Note: the PDK is modified. The flow below ran on IHP SG13G2 with a modified .lib file, in which the cells' delays, pin capacitances and power were randomly rescaled. The results are therefore not those of the original IHP SG13G2. The other PDK files (.lef, .gds, wire RC) are unchanged.

## config.mk

```make
export PLATFORM = ihp-sg13g2
export DESIGN_NAME = cache_arbiter
export DESIGN_NICKNAME = d
export VERILOG_FILES = /design/src/rtl/cache_arbiter.sv
export SDC_FILE = /design/constraint.sdc
export NUM_CORES = 1
export LEC_CHECK = 0
export ABC_AREA = 1
export BUFFER_PORTS_ARGS = -buffer_cell sg13g2_buf_2
export CAP_MARGIN = 20
export CORE_MARGIN = 35
export CORE_UTILIZATION = 29
export CTS_CLUSTER_SIZE = 6
export DETAILED_ROUTE_END_ITERATION = 16
export LIB_FILES = /design/modified/sg13g2_stdcell_typ_1p20V_25C.lib
export PLACE_DENSITY_LB_ADDON = 0.1
export SLEW_MARGIN = 20
export SYNTH_ARGS = -nofsm -noshare
export SYNTH_HDL_FRONTEND = slang
export SYNTH_SLANG_ARGS = --single-unit
export TNS_END_PERCENT = 1
```

## constraint.sdc

```tcl
create_clock -name clk -period 1.6 [get_ports clk]
set_input_delay 0.48 -clock clk [delete_from_list [all_inputs] [get_ports clk]]
set_output_delay 0.48 -clock clk [all_outputs]
set_load 0.05 [all_outputs]
```

## src/rtl/cache_arbiter.sv

```systemverilog
// Round-robin arbiter between the I-cache and the D-cache for the single physical-memory port.
// One full-line transaction at a time. Each transaction is followed by one quiet recovery cycle.
//
// state   | meaning
// --------+------------------------------------------------------------
// IDLE    | no transaction; grant on any request
// SERVE_I | pmem command driven from the latched I-cache request
// SERVE_D | pmem command driven from the latched D-cache request
// RECOVER | one quiet cycle so the served cache can drop its request
module cache_arbiter #(
  parameter int ADDR_W = 16,
  parameter int LINE_W = 128
) (
  input  logic              clk,
  input  logic              rst_n,
  input  logic              i_arb_mem_read,
  input  logic [ADDR_W-1:0] i_arb_mem_address,
  output logic [LINE_W-1:0] i_arb_mem_rdata,
  output logic              i_arb_mem_resp,
  input  logic              d_arb_mem_read,
  input  logic              d_arb_mem_write,
  input  logic [ADDR_W-1:0] d_arb_mem_address,
  input  logic [LINE_W-1:0] d_arb_mem_wdata,
  output logic [LINE_W-1:0] d_arb_mem_rdata,
  output logic              d_arb_mem_resp,
  output logic              pmem_read,
  output logic              pmem_write,
  output logic [ADDR_W-1:0] pmem_address,
  output logic [LINE_W-1:0] pmem_wdata,
  input  logic [LINE_W-1:0] pmem_rdata,
  input  logic              pmem_resp
);

  typedef enum logic [1:0] {IDLE, SERVE_I, SERVE_D, RECOVER} state_t;

  state_t            state, state_nx;
  logic              last_grant, last_grant_nx;
  logic [ADDR_W-1:0] req_addr, req_addr_nx;
  logic [LINE_W-1:0] req_wdata, req_wdata_nx;
  logic              req_write, req_write_nx;
  logic              i_req, d_req, grant_d;

  assign i_req = i_arb_mem_read;
  assign d_req = d_arb_mem_read | d_arb_mem_write;

  assign i_arb_mem_rdata = pmem_rdata;
  assign d_arb_mem_rdata = pmem_rdata;

  always_ff @(posedge clk) begin
    if (!rst_n) begin
      state      <= IDLE;
      last_grant <= 1'b0;
      req_addr   <= '0;
      req_wdata  <= '0;
      req_write  <= 1'b0;
    end else begin
      state      <= state_nx;
      last_grant <= last_grant_nx;
      req_addr   <= req_addr_nx;
      req_wdata  <= req_wdata_nx;
      req_write  <= req_write_nx;
    end
  end

  always_comb begin
    state_nx       = state;
    last_grant_nx  = last_grant;
    req_addr_nx    = req_addr;
    req_wdata_nx   = req_wdata;
    req_write_nx   = req_write;
    grant_d        = 1'b0;
    pmem_read      = 1'b0;
    pmem_write     = 1'b0;
    pmem_address   = '0;
    pmem_wdata     = '0;
    i_arb_mem_resp = 1'b0;
    d_arb_mem_resp = 1'b0;
    case (state)
      IDLE: begin
        if (i_req || d_req) begin
          // On contention D wins unless D was the previous grant.
          grant_d       = d_req && (!i_req || !last_grant);
          last_grant_nx = grant_d;
          if (grant_d) begin
            state_nx     = SERVE_D;
            req_addr_nx  = d_arb_mem_address;
            req_wdata_nx = d_arb_mem_wdata;
            req_write_nx = d_arb_mem_write;
          end else begin
            state_nx     = SERVE_I;
            req_addr_nx  = i_arb_mem_address;
            req_wdata_nx = '0;
            req_write_nx = 1'b0;
          end
        end
      end
      SERVE_I, SERVE_D: begin
        pmem_read    = !req_write;
        pmem_write   = req_write;
        pmem_address = req_addr;
        pmem_wdata   = req_wdata;
        if (pmem_resp) begin
          i_arb_mem_resp = (state == SERVE_I);
          d_arb_mem_resp = (state == SERVE_D);
          state_nx       = RECOVER;
        end
      end
      RECOVER: state_nx = IDLE;
      default: state_nx = IDLE;
    endcase
  end

endmodule

```

## ihp-sg13g2_excerpts/config.mk

```make
# Some lines of ihp-sg13g2/config.mk
# The design's config.mk overrides what is set with ?=.
export DONT_USE_CELLS += \
sg13g2_lgcp_1 \
sg13g2_sighold \
sg13g2_slgcp_1 \
sg13g2_dfrbp_2
export IO_PLACER_V ?= Metal2
export IO_PLACER_H ?= Metal3
export MIN_ROUTING_LAYER    ?= Metal2
export MAX_ROUTING_LAYER    ?= Metal5
```

## ihp-sg13g2_excerpts/tech.lef

```lef
# Some lines of ihp-sg13g2/lef/sg13g2_tech.lef
LAYER Metal2
  TYPE ROUTING ;
  DIRECTION VERTICAL ;
  PITCH 0.48 ;
  WIDTH 0.20 ;
END Metal2
LAYER Metal3
  TYPE ROUTING ;
  DIRECTION HORIZONTAL ;
  PITCH 0.42 ;
  WIDTH 0.20 ;
END Metal3
LAYER Metal4
  TYPE ROUTING ;
  DIRECTION VERTICAL ;
  PITCH 0.48 ;
  WIDTH 0.20 ;
END Metal4
LAYER Metal5
  TYPE ROUTING ;
  DIRECTION HORIZONTAL ;
  PITCH 0.42 ;
  WIDTH 0.20 ;
END Metal5
# Some lines of ihp-sg13g2/lef/sg13g2_stdcell.lef
SITE CoreSite
  CLASS CORE ;
  SIZE 0.48 BY 3.78 ;
END CoreSite
```

## ihp-sg13g2_excerpts/setRC.tcl

```tcl
# Some lines of ihp-sg13g2/setRC.tcl
# Resistance in kohm and capacitance in pF, per um of wire. Final timing uses extracted values instead.
set_layer_rc -layer Metal2 -resistance 2.53519E-03 -capacitance 1.69121E-04
set_layer_rc -layer Metal3 -resistance 1.54329E-03 -capacitance 1.82832E-04
set_layer_rc -layer Metal4 -resistance 6.31424E-04 -capacitance 1.66454E-04
set_layer_rc -layer Metal5 -resistance 6.84051E-04 -capacitance 8.57431E-05
set_wire_rc -signal -resistance 2.07259E-03 -capacitance 1.73072E-04
set_wire_rc -clock -resistance 2.48603E-03 -capacitance 1.44812E-04
```

## ihp-sg13g2_excerpts/modified/cells.lib

```liberty
/* modified .lib (not the original values) */
/* Excerpt of the modified library that the flow read. It holds, for a selection of cell families,
   the type with the most total area after synthesis of run 1. It also covers part of the worst
   setup path after layout of run 1. Some of that path's arcs have their delay table, with only the
   index points near the path's slews and loads. The other tables are samples, cut to their first
   index points. Everything else is left out. */
/* /design/modified/sg13g2_stdcell_typ_1p20V_25C.lib (modified) */
library (sg13g2_stdcell_typ_1p20V_25C) {
  delay_model : table_lookup;
  capacitive_load_unit (1,pf);
  leakage_power_unit : "1pW";
  time_unit : "1ns";
  voltage_unit : "1V";
  input_threshold_pct_fall : 50;
  input_threshold_pct_rise : 50;
  nom_voltage : 1.2;
  output_threshold_pct_fall : 50;
  output_threshold_pct_rise : 50;
  slew_lower_threshold_pct_fall : 20;
  slew_lower_threshold_pct_rise : 20;
  slew_upper_threshold_pct_fall : 80;
  slew_upper_threshold_pct_rise : 80;
  power_lut_template (POWER_7x7ds1) {
    variable_1 : input_transition_time;
    variable_2 : total_output_net_capacitance;
  }
  lu_table_template (TIMING_DELAY_7x7ds1) {
    variable_1 : input_net_transition;
    variable_2 : total_output_net_capacitance;
  }
  power_lut_template (passive_POWER_7x1ds1) {
    variable_1 : input_transition_time;
  }
  cell (sg13g2_a21oi_1) {
    area : 9.072;
    cell_leakage_power : 56.0937;
    pin (Y) {
      direction : "output";
      function : "!((A1*A2)+B1)";
      timing () {
        related_pin : "A1";
        timing_sense : negative_unate;
        timing_type : combinational;
        cell_rise (TIMING_DELAY_7x7ds1) {
          index_1 ("0.0186, 0.0966, 0.174");
          index_2 ("0.001, 0.0234");
          values ( \
            "0.0539467, 0.205508", \
            "0.083545, 0.242836", \
            "0.0997471, 0.27422" \
          );
        }
      }
    }
    pin (A1) {
      direction : "input";
      capacitance : 0.00259197;
    }
    pin (A2) {
      direction : "input";
      capacitance : 0.00262256;
    }
    pin (B1) {
      direction : "input";
      capacitance : 0.00247533;
    }
  }
  cell (sg13g2_buf_1) {
    area : 7.2576;
    cell_leakage_power : 95.9758;
    pin (X) {
      direction : "output";
      function : "A";
      internal_power () {
        related_pin : "A";
        rise_power (POWER_7x7ds1) {
          index_1 ("0.0186, 0.0966, 0.174");
          index_2 ("0.001, 0.0234, 0.039");
          values ( \
            "0.00474297, 0.00508327, 0.00507453", \
            "0.00451773, 0.00479666, 0.00486041", \
            "0.00454926, 0.00475388, 0.00476104" \
          );
        }
      }
    }
    pin (A) {
      direction : "input";
      capacitance : 0.00228602;
    }
  }
  cell (sg13g2_buf_8) {
    area : 23.5872;
    pin (X) {
      direction : "output";
      function : "A";
      timing () {
        related_pin : "A";
        timing_sense : positive_unate;
        timing_type : combinational;
        cell_rise (TIMING_DELAY_7x7ds1) {
          index_1 ("0.0186, 0.0966");
          index_2 ("0.001, 0.1872");
          values ( \
            "0.0564291, 0.129998", \
            "0.0946153, 0.169372" \
          );
        }
      }
    }
    pin (A) {
      direction : "input";
      capacitance : 0.00865144;
    }
  }
  cell (sg13g2_dfrbpq_1) {
    area : 48.9888;
    cell_leakage_power : 398.202;
    pin (Q) {
      direction : "output";
      function : "IQ";
    }
    pin (CLK) {
      direction : "input";
      capacitance : 0.00252041;
      internal_power () {
        rise_power (passive_POWER_7x1ds1) {
          index_1 ("0.0186, 0.0966");
          values ( \
            "0.010384, 0.0100209" \
          );
        }
      }
    }
    pin (D) {
      direction : "input";
      capacitance : 0.00129185;
    }
    pin (RESET_B) {
      direction : "input";
      capacitance : 0.00462886;
    }
    ff (IQ,IQN) {
      clear : "RESET_B'";
      clocked_on : "CLK";
      next_state : "D";
    }
  }
  cell (sg13g2_dfrbpq_2) {
    area : 50.8032;
    pin (Q) {
      direction : "output";
      function : "IQ";
      timing () {
        related_pin : "CLK";
        timing_sense : non_unate;
        timing_type : rising_edge;
        cell_fall (TIMING_DELAY_7x7ds1) {
          index_1 ("0.0186, 0.0966, 0.174");
          index_2 ("0.001, 0.0468");
          values ( \
            "0.251862, 0.346045", \
            "0.308603, 0.402678", \
            "0.346829, 0.440896" \
          );
        }
      }
    }
    pin (CLK) {
      direction : "input";
      capacitance : 0.00252894;
    }
    pin (D) {
      direction : "input";
      capacitance : 0.00129518;
    }
    pin (RESET_B) {
      direction : "input";
      capacitance : 0.00466896;
    }
    ff (IQ,IQN) {
      clear : "RESET_B'";
      clocked_on : "CLK";
      next_state : "D";
    }
  }
  cell (sg13g2_inv_1) {
    area : 5.4432;
    cell_leakage_power : 37.8019;
    pin (Y) {
      direction : "output";
      function : "!(A)";
    }
    pin (A) {
      direction : "input";
      capacitance : 0.00309685;
    }
  }
  cell (sg13g2_inv_2) {
    area : 7.2576;
    pin (Y) {
      direction : "output";
      function : "!(A)";
      timing () {
        related_pin : "A";
        timing_sense : negative_unate;
        timing_type : combinational;
        cell_rise (TIMING_DELAY_7x7ds1) {
          index_1 ("0.0186, 0.0966, 0.174");
          index_2 ("0.001, 0.0468");
          values ( \
            "0.0185971, 0.0876742", \
            "0.03501, 0.131785", \
            "0.0429796, 0.166509" \
          );
        }
      }
    }
    pin (A) {
      direction : "input";
      capacitance : 0.00612887;
    }
  }
  cell (sg13g2_nand2_1) {
    area : 7.2576;
    cell_leakage_power : 81.2456;
    pin (Y) {
      direction : "output";
      function : "!(A*B)";
    }
    pin (A) {
      direction : "input";
      capacitance : 0.00227988;
    }
    pin (B) {
      direction : "input";
      capacitance : 0.00235271;
    }
  }
  cell (sg13g2_nand2_2) {
    area : 10.8864;
    pin (Y) {
      direction : "output";
      function : "!(A*B)";
      timing () {
        related_pin : "B";
        timing_sense : negative_unate;
        timing_type : combinational;
        cell_rise (TIMING_DELAY_7x7ds1) {
          index_1 ("0.0186, 0.0966");
          index_2 ("0.001, 0.0468");
          values ( \
            "0.0258433, 0.0948409", \
            "0.0512113, 0.140179" \
          );
        }
      }
    }
    pin (A) {
      direction : "input";
      capacitance : 0.00441738;
    }
    pin (B) {
      direction : "input";
      capacitance : 0.00451337;
    }
  }
  cell (sg13g2_nor2_1) {
    area : 7.2576;
    cell_leakage_power : 84.582;
    pin (Y) {
      direction : "output";
      function : "!(A+B)";
      internal_power () {
        related_pin : "B";
        rise_power (POWER_7x7ds1) {
          index_1 ("0.0186, 0.0966, 0.174");
          index_2 ("0.001, 0.0234");
          values ( \
            "0.00122381, 0.00145271", \
            "0.0011781, 0.00131394", \
            "0.00126253, 0.00130182" \
          );
        }
      }
    }
    pin (A) {
      direction : "input";
      capacitance : 0.00252376;
    }
    pin (B) {
      direction : "input";
      capacitance : 0.00242282;
    }
  }
  cell (sg13g2_nor2_2) {
    area : 10.8864;
    pin (Y) {
      direction : "output";
      function : "!(A+B)";
      timing () {
        related_pin : "A";
        timing_sense : negative_unate;
        timing_type : combinational;
        cell_rise (TIMING_DELAY_7x7ds1) {
          index_1 ("0.0186, 0.0966, 0.174");
          index_2 ("0.001, 0.0234, 0.039");
          values ( \
            "0.0397885, 0.107265, 0.153076", \
            "0.0633554, 0.138267, 0.184882", \
            "0.0753363, 0.162337, 0.211671" \
          );
        }
      }
    }
    pin (A) {
      direction : "input";
      capacitance : 0.00481676;
    }
    pin (B) {
      direction : "input";
      capacitance : 0.00465159;
    }
  }
  cell (sg13g2_o21ai_1) {
    area : 9.072;
    cell_leakage_power : 77.2504;
    pin (Y) {
      direction : "output";
      function : "!((A1+A2)*B1)";
      timing () {
        related_pin : "A1";
        timing_sense : negative_unate;
        timing_type : combinational;
        cell_rise (TIMING_DELAY_7x7ds1) {
          index_1 ("0.0186, 0.0966");
          index_2 ("0.001, 0.0234");
          values ( \
            "0.0621626, 0.207973", \
            "0.0886739, 0.23811" \
          );
        }
      }
    }
    pin (A1) {
      direction : "input";
      capacitance : 0.00276467;
    }
    pin (A2) {
      direction : "input";
      capacitance : 0.00273929;
    }
    pin (B1) {
      direction : "input";
      capacitance : 0.0026319;
    }
  }
  cell (sg13g2_tiehi) {
    area : 7.2576;
    cell_leakage_power : 38.9043;
    pin (L_HI) {
      direction : "output";
      function : "1";
    }
  }
}
```

# results with the modified .lib
Word level (Yosys, flattened, before mapping)
Index checks and enable logic that the tools add are counted.
{"block": "word_totals", "out_inout_bits": 404, "in_bits": 294, "wordCells": 36, "reg_bits": 148}
{"block": "op_classes", "muxes": 15, "n_reduce_logical": 10, "bitwise_logic": 1, "eq_ne": 5}
{"cell": "$mux W128", "count": 2}
{"cell": "$mux W16", "count": 2}
{"cell": "$mux W1", "count": 7}
{"cell": "$mux W2", "count": 3}
{"cell": "$pmux W2 S3", "count": 1}
{"cell": "$eq A2 B2 Y1 const B", "count": 2}
{"cell": "$ne A2 B2 Y1 const B", "count": 2}
{"cell": "$reduce_and A2 Y1", "count": 2}
{"cell": "$logic_not A1 Y1", "count": 3}
{"cell": "$eq A2 B1 Y1 const B", "count": 1}
{"cell": "$logic_not A2 Y1", "count": 1}
{"cell": "$logic_or A1 B1 Y1", "count": 2}
{"cell": "$reduce_or A2 Y1", "count": 1}
{"cell": "$logic_and A1 B1 Y1", "count": 1}
{"cell": "$or A1 B1 Y1", "count": 1}

Depth between registers and ports, before layout
Gate-level depths: netlist of run 1.
{"block": "logic_depth", "word_depth": 6, "ltp_mapped": 10, "ltp_nobuf": 8}

Worst setup path before layout of run 1
OpenSTA, ideal clock, no wires.
{"block": "synth_path", "path_type": "register to output", "startpoint": "register state[1]", "endpoint": "output port pmem_address[0]", "required_time_ps": 1120, "setup_slack_ps": 66, "t_arrival_ps": 1054, "path_buffers": 2, "path_stages_with_launch": 7, "cell_sequence": "dfrbpq_1 > nand2_1 > nand2_1 > inv_1 > buf_2 > buf_2 > nor2b_1"}
{"block": "synth_between", "elab_chain_cells": 3}
{"item": "start: declaration", "line_no": "36", "rtl": "state_t state, state_nx;"}
{"item": "start signal: assignment", "line_no": "57", "rtl": "state <= state_nx;"}
{"item": "$eq A2 B1 Y1 or $eq A2 B2 Y1 (tied branches)", "line_no": "78", "rtl": "case (state)"}
{"item": "$reduce_or A2 Y1 (*)", "line_no": "78"}
{"item": "$mux W16 (*)", "line_no": "78"}
{"item": "end: declaration", "line_no": "28", "rtl": "output logic [ADDR_W-1:0] pmem_address,"}
Every way passes the cells marked *; elsewhere a longest branch is shown, timed or not.

Worst setup path after layout of run 1
{"block": "layout_path", "startpoint": "register state[0]", "endpoint": "output port pmem_wdata[68]"}
{"block": "layout_between", "elab_chain_cells": 3}
{"item": "$eq A2 B1 Y1 or $eq A2 B2 Y1 (tied branches)", "line_no": "78"}
{"item": "$reduce_or A2 Y1 (*)", "line_no": "78"}
{"item": "$mux W128 (*)", "line_no": "78"}
{"item": "end: declaration", "line_no": "29", "rtl": "output logic [LINE_W-1:0] pmem_wdata,"}
Marks and branches as above.

Use of the excerpt's cells after synthesis of run 1
{"cell": "dfrbpq_1", "count": 148, "total_area_um2": 7250.3}
{"cell": "nor2_1", "count": 486, "total_area_um2": 3527.2}
{"cell": "buf_1", "count": 273, "total_area_um2": 1981.3}
{"cell": "inv_1", "count": 123, "total_area_um2": 669.5}
{"cell": "a21oi_1", "count": 32, "total_area_um2": 290.3}
{"cell": "nand2_1", "count": 38, "total_area_um2": 275.8}
{"cell": "o21ai_1", "count": 17, "total_area_um2": 154.2}
{"cell": "buf_8", "count": 1, "total_area_um2": 23.6}
{"cell": "nor2_2", "count": 2, "total_area_um2": 21.8}
{"cell": "inv_2", "count": 1, "total_area_um2": 7.3}
{"cell": "tiehi", "count": 1, "total_area_um2": 7.3}
{"cell": "types not in the excerpt (6)", "count": 231, "total_area_um2": 2133.7}
{"cell": "all cells", "count": 1353, "total_area_um2": 16342.3}

Cell delays on the worst setup path of the routed design of run 1
Extracted parasitics: loads include the wires, and delays are computed at the effective capacitance, not at the whole load.
{"block": "layout_launch", "path_type": "register to output", "launch_clock_arrival_ns": 0.3722}
{"cell": "dfrbpq_2", "pins": "CLK -> Q", "edges": "rise -> fall", "input_wire_delay_ns": 0.0000, "in_slew_ns": 0.0249, "fanout": 4, "load_cap_pF": 0.0184, "arc_delay_ns": 0.2922, "t_out_ns": 0.6643}
{"cell": "inv_2", "pins": "A -> Y", "edges": "fall -> rise", "input_wire_delay_ns": 0.0001, "in_slew_ns": 0.0617, "fanout": 1, "load_cap_pF": 0.0054, "arc_delay_ns": 0.0358, "t_out_ns": 0.7002}
{"cell": "nand2_2", "pins": "A -> Y", "edges": "rise -> fall", "input_wire_delay_ns": 0.0000, "in_slew_ns": 0.0272, "fanout": 2, "load_cap_pF": 0.0079, "arc_delay_ns": 0.0479, "t_out_ns": 0.7481}
{"cell": "nand2_2", "pins": "B -> Y", "edges": "fall -> rise", "input_wire_delay_ns": 0.0000, "in_slew_ns": 0.0413, "fanout": 2, "load_cap_pF": 0.0170, "arc_delay_ns": 0.0593, "t_out_ns": 0.8074}
{"cell": "inv_4", "pins": "A -> Y", "edges": "rise -> fall", "input_wire_delay_ns": 0.0002, "in_slew_ns": 0.0520, "fanout": 2, "load_cap_pF": 0.0270, "arc_delay_ns": 0.0438, "t_out_ns": 0.8514}
{"cell": "buf_16", "pins": "A -> X", "edges": "fall -> fall", "input_wire_delay_ns": 0.0003, "in_slew_ns": 0.0327, "fanout": 7, "load_cap_pF": 0.1306, "arc_delay_ns": 0.0922, "t_out_ns": 0.9439}
{"cell": "buf_16", "pins": "A -> X", "edges": "fall -> fall", "input_wire_delay_ns": 0.0023, "in_slew_ns": 0.0403, "fanout": 8, "load_cap_pF": 0.0675, "arc_delay_ns": 0.0856, "t_out_ns": 1.0318}
{"cell": "buf_16", "pins": "A -> X", "edges": "fall -> fall", "input_wire_delay_ns": 0.0021, "in_slew_ns": 0.0288, "fanout": 7, "load_cap_pF": 0.0371, "arc_delay_ns": 0.0751, "t_out_ns": 1.1090}
{"cell": "nor2_2", "pins": "A -> Y", "edges": "fall -> rise", "input_wire_delay_ns": 0.0003, "in_slew_ns": 0.0232, "fanout": 1, "load_cap_pF": 0.0133, "arc_delay_ns": 0.0784, "t_out_ns": 1.1877}
{"cell": "buf_8", "pins": "A -> X", "edges": "rise -> rise", "input_wire_delay_ns": 0.0002, "in_slew_ns": 0.0738, "fanout": 1, "load_cap_pF": 0.0574, "arc_delay_ns": 0.1052, "t_out_ns": 1.2932}
{"block": "layout_capture", "t_arrival_ns": 1.2948, "required_time_ns": 1.1200, "setup_slack_ns": -0.1748}

# results with the modified .lib
==> metrics.cfg, run 1 <==
[floorplanning]
die_h_um=307
core_area_sq_um=55600
num_io_pins=698
taps=0
dieArea_sq_um=94500
initial_core_util_pct=29.4
die_w_um=307
floorplan.rows=62

[setup_path]
cp_slowest_cell=dfrbpq_2
crit_top_cell=buf_16
critPathMaxFanout=8
crit_chain=inv_2 > nand2_2 > nand2_2 > inv_4 > buf_16 > buf_16 > buf_16 > nor2_2 > buf_8
cpPeakStageDelay_ns=0.29
worst_ep_required_time_ns=1.12
worstPathArrival_ns=1.29
critPathLaunchType=register
endpoint_kind=output port
crit_type=register to output port

[global_routing]
grt_pass1_vias=8864
grt_pass1_wl_um=67900
antenna_found_initial=0
grt_overflow=0
grt.total_usage_pct=6.54
grt_max_degree=17

[timing]
finalSetupViolCount=146
rsz0062_at_grt=true
slew_violations=0
drv_fanout=1
period_share_pct=111
fmax_mhz=563
worst_pin_slew_ns=0.179
maxSlewHeadroom_pct=92.9
hold_viol=0
layout_min_cycle_time_ns=1.77
fin_skew_ns=0.00431
setup_ws_ns=-0.175

[clocking]
clk_pin_slew_worst_paths_ns=0.03
ctsHoldBuffers=0
clk_latency_ns=0.38
htree_levels=5
cts_buffers=49
ctsLongestPathBuffers=3
cts_sinks=148
clockRootBuffer=buf_8
cts_tree=built

[run_status]
status=finished with violations
failed_checks=fanout limit, setup timing

[final_layout]
drive_gt1_share_pct=33.2
final_nets=1966
diodes=0
syn2layout_area_growth_pct=43.7
fin_cells=1682

[place]
globalplace.congestion=0.575
dp_cells=1618
port_buffers=313
place_hpwl_um=40200

[flow_run]
drv_cap=0

[routing]
wire_per_inst_um=28.8
ant_nets=0
drc_errors=0
drt-total-wl_um=48400
num_vias=7895
drt_iter0_markers=269
firstDrtPassIters=4
viasPerCell=4.69

[power_and_ir_drop]
pwr-share-seq_pct=36.2
p_comb_share_pct=40.0
cellLeakagePower_nw=1540
internal_power_mw=11.1
switching_share_pct=32.2
p_clk_share_pct=23.8
power_mw=16.4
vdd_drop_max_uv=18700
power.switching_mw=5.28
powerDensity_nw_per_um2=699

[synth]
yosys.area.top_type=dfrbpq_1
syn_inst=1353
synthesis.area_sq_um=16300
syn_avg_cell_area_sq_um=12.1
yosysUniqueCellTypes=17
yosys.cell_count.top_type=nor2_1
synth_seq_cells=148
synth_common_cells=nor2_1, buf_1, nor2b_1, dfrbpq_1, inv_1
yosysSeqAreaShare_pct=44.4
yosys_warnings=1
synth.area.top_cells=dfrbpq_1, nor2_1, buf_1, nor2b_1, inv_1
synth_top_area_share_pct=44.4
synth-main-ff-cell=dfrbpq_1

[min_path]
hold_class=input pin to register

## area by class of cell
class                      instances  area, sq um
sequential                       148         7250
timing repair buffer             446         6550
fill                            3598        32100
multi-input combinational        755         6300
inverter                         124          686
clock buffer                      61         1610
tie                              148         1070
## metal layers
layer / global-route usage, % / vias to the layer above / routed length (um)
Metal3: 11.9 / 91 / 23700
Metal5: 0.138 / - / 284
Metal1: - / 4356 / -
Metal2: 14.0 / 3439 / 23600
Metal4: 0.327 / 9 / 812
## final timing paths
check	start	endpoint	slack (ns)	cells past startpoint
max	state[0]	pmem_wdata[68]	-0.17	9
min	d_arb_mem_address[15]	req_addr[15]	0.31	3
max reg2reg	state[1]	req_wdata[6]	0.19	11
min reg2reg	req_wdata[123]	req_wdata[123]	0.42	2
## what timing repair did
action	CTS	global route
resized for setup	373	32
pin swaps	6	9
setup buffers	2	1
hold endpoints to repair	0	0
setup endpoints to repair	147	147
cloned	0	0
## cell usage in the layout (no fill, tap or decap), drive strengths merged
cell type / n
inv: 124
buf: 507
nor3: 1
a21oi: 33
o21ai: 17
dfrbpq: 148
nand2: 38
nand3: 16
nor2: 488
tiehi: 148
nor2b: 162
## critical path, delay by kind of cell (launching register included)
family	cells	cell delay [ns]
buf+inv	6	0.45
simple gates	3	0.19
flops	1	0.29
## sequential cells by signal (all words and copies together) (netlist names)
signal,cells
state,2
req_write,1
req_wdata,128
req_addr,16
last_grant,1
## cells by family after synthesis
group                  Yosys count  share of synthesized area, %
AOI/OAI and AO/OA               50                          2.81
other                            1                        0.0444
DFF                            148                          44.4
and+or+nand+nor                705                          33.3
buffers and inverters          449                          19.4
## power groups by stage
stage | sequential (mW) | combinational [mW] | clock, mW
2_1_floorplan | 5.92 | 3.62 | 0
3_3_place_gp | 5.97 | 5.21 | 0
3_5_place_dp | 5.98 | 5.21 | 0
4_1_cts | 5.95 | 6.40 | 4.02
5_1_grt | 5.99 | 7.23 | 4.19
6_report | 5.94 | 6.58 | 3.90
## through the flow
step | TNS, ns | setup slack [ns] | hold slack (ns) | utilization (%) | cell area, sq um
2_1_floorplan | 0 | 0.0664 | 0.388 | - | 17400
3_3_place_gp | 0 | 0.0449 | 0.405 | 34.7 | 19300
3_5_place_dp | 0 | 0.0196 | 0.411 | 34.7 | 19300
4_1_cts | -29.38 | -0.234 | 0.264 | 41.7 | 23200
5_1_grt | -38.02 | -0.295 | 0.262 | 42.2 | 23500
6_report | -20.47 | -0.175 | 0.305 | 42.2 | 23500
Note: power is estimated with default switching activity, not from simulation.
==> run 2: changes to the inputs <==
CELL_PAD_IN_SITES_DETAIL_PLACEMENT = 2   (was default)
CELL_PAD_IN_SITES_GLOBAL_PLACEMENT = 2   (was default)
CORE_UTILIZATION = 25   (was 29)
SKIP_LAST_GASP = 1   (was default)
# results with the modified .lib
==> run 2 against run 1 <==
The flow still finishes with violations (fanout limit, setup timing). Wire length rose by 12%. Sequential cell count did not move. Critical path depth rose by 1. First-iteration DRC count fell by 20%. Count of clock-buffer cells in the layout did not move. Sequential power barely moved. Maximum frequency fell by 6.1%. Utilization fell by 5.9 points. Critical path type unchanged. Largest cell class unchanged. Largest power group unchanged.
==> metrics.cfg, run 2 (same netlist as run 1, synthesis figures left out) <==
[run_status]
status=finished with violations
failed_checks=fanout limit, setup timing

[clocking]
cts_sinks=148  ; unchanged
ctsLongestPathBuffers=3  ; unchanged
ctsHoldBuffers=0  ; unchanged
clockRootBuffer=buf_8
clk_latency_ns=0.39  ; about the same
clk_pin_slew_worst_paths_ns=0.03  ; about the same
htree_levels=5  ; unchanged
cts_tree=built
cts_buffers=49  ; unchanged

[flow_run]
drv_cap=0  ; unchanged

[routing]
drt-total-wl_um=54300  ; +12%
dr_wl_metal3_um=26200  ; +10%
viasPerCell=4.76  ; +1.4%
ant_nets=0  ; unchanged
drt_iter0_markers=216  ; -20%
drc_errors=0  ; unchanged
dr.max_layer_used=Metal5
wire_per_inst_um=32.1  ; +12%
firstDrtPassIters=4  ; unchanged
num_vias=8047  ; +1.9%
dr_wl_metal4_um=607  ; -25%
wl_metal2_um=27500  ; +16%

[setup_path]
worstPathArrival_ns=1.41  ; +0.12 ns
rr_worst_depth=20  ; +9
r2r-end=state[1]
r2r_slack_ns=-0.16  ; -0.35 ns
crit_end=pmem_wdata[110]
rr_startpoint=state[0]
critPathMaxFanout=8  ; unchanged
endpoint_kind=output port
crit_type=register to output port
worst_ep_required_time_ns=1.12  ; about the same
worstSetupStartpoint=state[1]
critPathLaunchType=register

[global_routing]
grt_overflow=0  ; unchanged
antenna_found_initial=0  ; unchanged
grt_pass1_wl_um=77200  ; +14%
grt.total_usage_pct=6.64  ; +0.10 points
grt_pass1_vias=9517  ; +7.4%
grt_max_degree=17  ; unchanged

[power_and_ir_drop]
vdd_drop_max_uv=7980  ; -57%
internal_power_mw=10.9  ; -2.1%
power.switching_mw=5.48  ; +3.7%
p_clk_share_pct=24.0  ; +0.2 points
cellLeakagePower_nw=1860  ; +21%
p_comb_share_pct=39.6  ; -0.4 points
switching_share_pct=33.4  ; +1.3 points
powerDensity_nw_per_um2=707  ; +1.1%
power_mw=16.4  ; -0.25%
pwr-share-seq_pct=36.3  ; about the same

[place]
globalplace.congestion=0.575  ; about the same
dp_cells=1612  ; -0.37%
place_hpwl_um=45000  ; +12%
port_buffers=313  ; unchanged

[floorplanning]
dieArea_sq_um=106000  ; +12%
die_h_um=326  ; +6.0%
floorplan.rows=66  ; +6.5%
initial_core_util_pct=25.7  ; -3.8 points
num_io_pins=698  ; unchanged
die_w_um=326  ; +6.0%
core_area_sq_um=63700  ; +15%
taps=0  ; unchanged

[final_layout]
fin_cells=1690  ; +0.48%
final_common_cell=nor2_1
largest-register=req_wdata
syn2layout_area_growth_pct=41.7
largest_reg_flops=128  ; unchanged
fillers=4497  ; +25%
diodes=0  ; unchanged
largestRegisters=req_wdata: 128 flops, req_addr: 16 flops, state: 2 flops
drive_gt1_share_pct=33.0  ; -0.22 points
final_nets=1974  ; +0.41%
fin_util_pct=36.3  ; -5.9 points
final_cell_mix=nor2_1, buf_2, buf_8

[timing]
worst_pin_slew_ns=0.186  ; +0.00752 ns
tns_ns=-38.37  ; -17.89 ns
hold_viol=0  ; unchanged
period_share_pct=118  ; +7.2 points
layout_min_cycle_time_ns=1.89  ; +0.114 ns
fmax_mhz=529  ; -6.1%
setup_ws_ns=-0.289  ; -0.114 ns
finalSetupViolCount=149  ; +2.1%
rsz0062_at_grt=true
maxSlewHeadroom_pct=92.6  ; -0.30 points
slew_violations=0  ; unchanged
whs_ns=0.297  ; -0.00820 ns
fin_skew_ns=0.00741  ; +0.00310 ns
drv_fanout=1  ; unchanged

[min_path]
hold_class=input pin to register

==> run 2: cell types whose count changed in the layout (fill, tap and decap cells not counted), sizes merged <==
| cell | delta |
|---|---|
| buf | +8 |
==> run 2: routing by layer <==
layer   vias to the layer above  track usage, %
Metal5                        -               0
Metal4                        2           0.326
Metal3                       89            11.8
Metal2                     3585            14.7
Metal1                     4371               -
==> run 2: worst max-delay path: stages (launching register included) <==
cell	delay, ns
dfrbpq_2	0.30
inv_2	0.04
nand2_2	0.06
nand2_2	0.04
buf_2	0.09
inv_4	0.05
buf_16	0.09
buf_1	0.09
buf_8	0.09
nor2_2	0.07
buf_8	0.10
==> run 2: layout make-up <==
class	instances	area, sq um	area share (%)
sequential	148	7250	31.3
tie	148	1070	4.64
timing repair buffer	454	6210	26.8
inverter	124	686	2.96
clock buffer	61	1610	6.97
multi-input combinational	755	6320	27.3
==> run 2: what timing repair did <==
action,CTS,global route
endpoints found under the setup margin,148,156
pin swaps,3,6
setup buffers,17,3
gates resized for setup,315,46
==> run 2: how the worst min path moves through the flow <==
stage,depth (start not counted),from,to
4_1_cts,3,d_arb_mem_address[10],req_addr[10]
2_1_floorplan,2,last_grant,last_grant
3_5_place_dp,2,req_wdata[118],req_wdata[118]
3_3_place_gp,2,req_wdata[121],req_wdata[121]
6_report,3,d_arb_mem_address[10],req_addr[10]
5_1_grt,3,d_arb_mem_address[10],req_addr[10]
==> run 2: per-stage QoR <==
step / cell area [sq um] / worst slack (ns)
final: 23200 / -0.289
after global routing: 23200 / -0.424
after CTS: 22900 / -0.273
after detailed placement: 19200 / -0.0223
after global placement: 19200 / 0.0125
after floorplan: 17400 / 0.0664
==> run 2: power groups by stage <==
stage	sequential, mW	combinational, mW	clock (mW)
floorplan	5.92	3.62	0
global placement	5.98	5.34	0
detailed placement	5.99	5.39	0
CTS	5.96	6.48	4.04
global route	6.00	7.22	4.23
finish	5.95	6.49	3.94
==> run 3: changes to the inputs <==
CORE_UTILIZATION = 23   (was 25)
clock period = 1.85 ns   (was 1.6 ns; I/O delays follow)
# results with the modified .lib
==> run 3 against run 2 <==
The run still ends with fanout limit, setup timing unresolved. Critical path depth fell by 1. Count of clock-buffer cells in the layout did not move. Via count fell by 0.96%. Largest power group unchanged.
==> metrics.cfg, run 3 (same netlist as run 1, synthesis figures left out) <==
[timing]
maxSlewHeadroom_pct=92.4  ; -0.14 points
layout_min_cycle_time_ns=1.90
hold_viol=0  ; unchanged
fin_skew_ns=0.00537  ; -0.00204 ns
slew_violations=0  ; unchanged
period_share_pct=102
finalSetupViolCount=100  ; -33%
drv_fanout=1  ; unchanged
rsz0062_at_grt=true
setup_ws_ns=-0.0462  ; +0.243 ns
fmax_mhz=527
worst_pin_slew_ns=0.190  ; +0.00352 ns

[power_and_ir_drop]
cellLeakagePower_nw=2100  ; +13%
p_comb_share_pct=38.2  ; -1.4 points
switching_share_pct=33.4  ; about the same
power_mw=13.8  ; -16%
power.switching_mw=4.62  ; -16%
internal_power_mw=9.20  ; -16%
pwr-share-seq_pct=37.2  ; +0.9 points
vdd_drop_max_uv=12500  ; +57%
p_clk_share_pct=24.6  ; +0.6 points
powerDensity_nw_per_um2=609  ; -14%

[routing]
num_vias=7970  ; -0.96%
ant_nets=0  ; unchanged
wire_per_inst_um=31.9  ; -0.73%
viasPerCell=4.78  ; +0.29%
drt_iter0_markers=305  ; +41%
firstDrtPassIters=4  ; unchanged
drt-total-wl_um=53200  ; -2.0%
drc_errors=0  ; unchanged

[final_layout]
fillers=5020  ; +12%
fin_cells=1669  ; -1.2%
diodes=0  ; unchanged
multiInputGateArea_sq_um=6280  ; -0.57%
final_cell_mix=nor2_1, buf_2, buf_8
largest_reg_flops=128  ; unchanged
final_nets=1953  ; -1.1%
largest-register=req_wdata
register_area_sq_um=7250  ; unchanged
final_common_cell=nor2_1
syn2layout_area_growth_pct=39.0
drive_gt1_share_pct=32.1  ; -0.96 points
largestRegisters=req_wdata: 128 flops, req_addr: 16 flops, state: 2 flops
fin_util_pct=32.7  ; -3.7 points

[min_path]
min_from=d_arb_mem_address[5]
hold_class=input pin to register

[setup_path]
critPathMaxFanout=8  ; unchanged
rr_startpoint=state[1]
endpoint_kind=output port
worstPathArrival_ns=1.34  ; -0.07 ns
crit_type=register to output port
worst_ep_required_time_ns=1.29  ; +0.17 ns
worstSetupStartpoint=state[1]
critPathLaunchType=register

[place]
place_worst_setup_slack_ns=-0.0242  ; -0.00187 ns
dp_cells=1603  ; -0.56%
place_hpwl_um=44700  ; -0.69%
port_buffers=313  ; unchanged
globalplace.congestion=0.559  ; -2.9%

[floorplanning]
initial_core_util_pct=23.5  ; -2.1 points
dieArea_sq_um=113000  ; +6.8%
taps=0  ; unchanged
core_area_sq_um=69500  ; +9.1%
num_io_pins=698  ; unchanged
floorplan.rows=69  ; +4.5%
die_w_um=337  ; +3.3%
die_h_um=337  ; +3.3%

[global_routing]
grt_pass1_wl_um=75400  ; -2.3%
grt_overflow=0  ; unchanged
grt.total_usage_pct=6.10  ; -0.54 points
antenna_found_initial=0  ; unchanged
grt_pass1_vias=9393  ; -1.3%
grt_max_degree=17  ; unchanged

[flow_run]
drv_cap=0  ; unchanged

[clocking]
cts_buffers=49  ; unchanged
cts_tree=built
ctsLongestPathBuffers=3  ; unchanged
clockRootBuffer=buf_8
htree_levels=5  ; unchanged
clk_pin_slew_worst_paths_ns=0.03  ; about the same
cts_sinks=148  ; unchanged
clk_latency_ns=0.39  ; about the same

[run_status]
status=finished with violations
failed_checks=fanout limit, setup timing

==> run 3: cell count changes in the layout (fill, tap and decap cells not counted) <==
| cell | before | now |
|---|---|---|
| nor2b_1 | 140 | 138 |
| buf_1 | 79 | 71 |
| nand2_2 | 4 | 3 |
| buf_2 | 233 | 234 |
| buf_4 | 17 | 15 |
| nor2_1 | 399 | 410 |
| buf_16 | 23 | 21 |
| nand2_1 | 34 | 35 |
| buf_8 | 163 | 153 |
| nor2b_2 | 22 | 24 |
| nor2_2 | 89 | 78 |
==> run 3: layer usage <==
metal	vias up	part of all wire (%)	global-route usage, %	wire length [um]
Metal1	4336	-	-	-
Metal3	71	48	10.7	25600
Metal4	2	1.3	0.324	709
Metal2	3561	51	13.6	26900
Metal5	-	0.0019	0	1
==> run 3: critical path, stage by stage (launching register included) <==
cell and delay, ns:
dfrbpq_2 0.29, inv_2 0.05, nand2_2 0.05, nand2_2 0.06, inv_4 0.05, buf_16 0.09, buf_16 0.09, buf_8 0.09
nor2_2 0.07, buf_8 0.10
==> run 3: path summary, 6_finish.rpt <==
check	slack, ns	end	cells past startpoint
worst min-delay path	0.37	req_addr[5]	3
worst max-delay path	-0.05	pmem_wdata[40]	9
worst min register to register	0.42	last_grant	2
worst max register to register	0.30	req_wdata[54]	11
==> run 3: layout make-up <==
type / count / area share (%)
clock buffer: 61 / 7.10
inverter: 124 / 3.02
multi-input combinational: 755 / 27.7
sequential: 148 / 31.9
tie: 148 / 4.73
timing repair buffer: 433 / 25.6
==> run 3: repair_timing <==
action / CTS / global route
pin swaps: 5 / 4
endpoints found under the setup margin: 146 / 146
gates cloned: 0 / 0
setup buffers: 3 / 2
gates resized for setup: 316 / 39
hold buffers: 0 / 0
==> run 3: metrics by stage <==
stage                     hold slack [ns]  setup TNS [ns]  cell area [sq um]
after CTS                           0.326           -8.99              22400
after detailed placement            0.416         -0.0325              18900
after floorplan                     0.388               0              17400
after global placement              0.407         -0.0549              18900
after global routing                0.318          -22.00              22700
final                               0.369           -1.97              22700
==> run 3: power by group through the flow <==
stage	clock network [mW]	logic (mW)	registers [mW]
2_1_floorplan	0	3.13	5.12
6_report	3.40	5.28	5.14
3_5_place_dp	0	4.33	5.18
5_1_grt	3.67	5.91	5.19
3_3_place_gp	0	4.30	5.17
4_1_cts	3.50	5.23	5.15
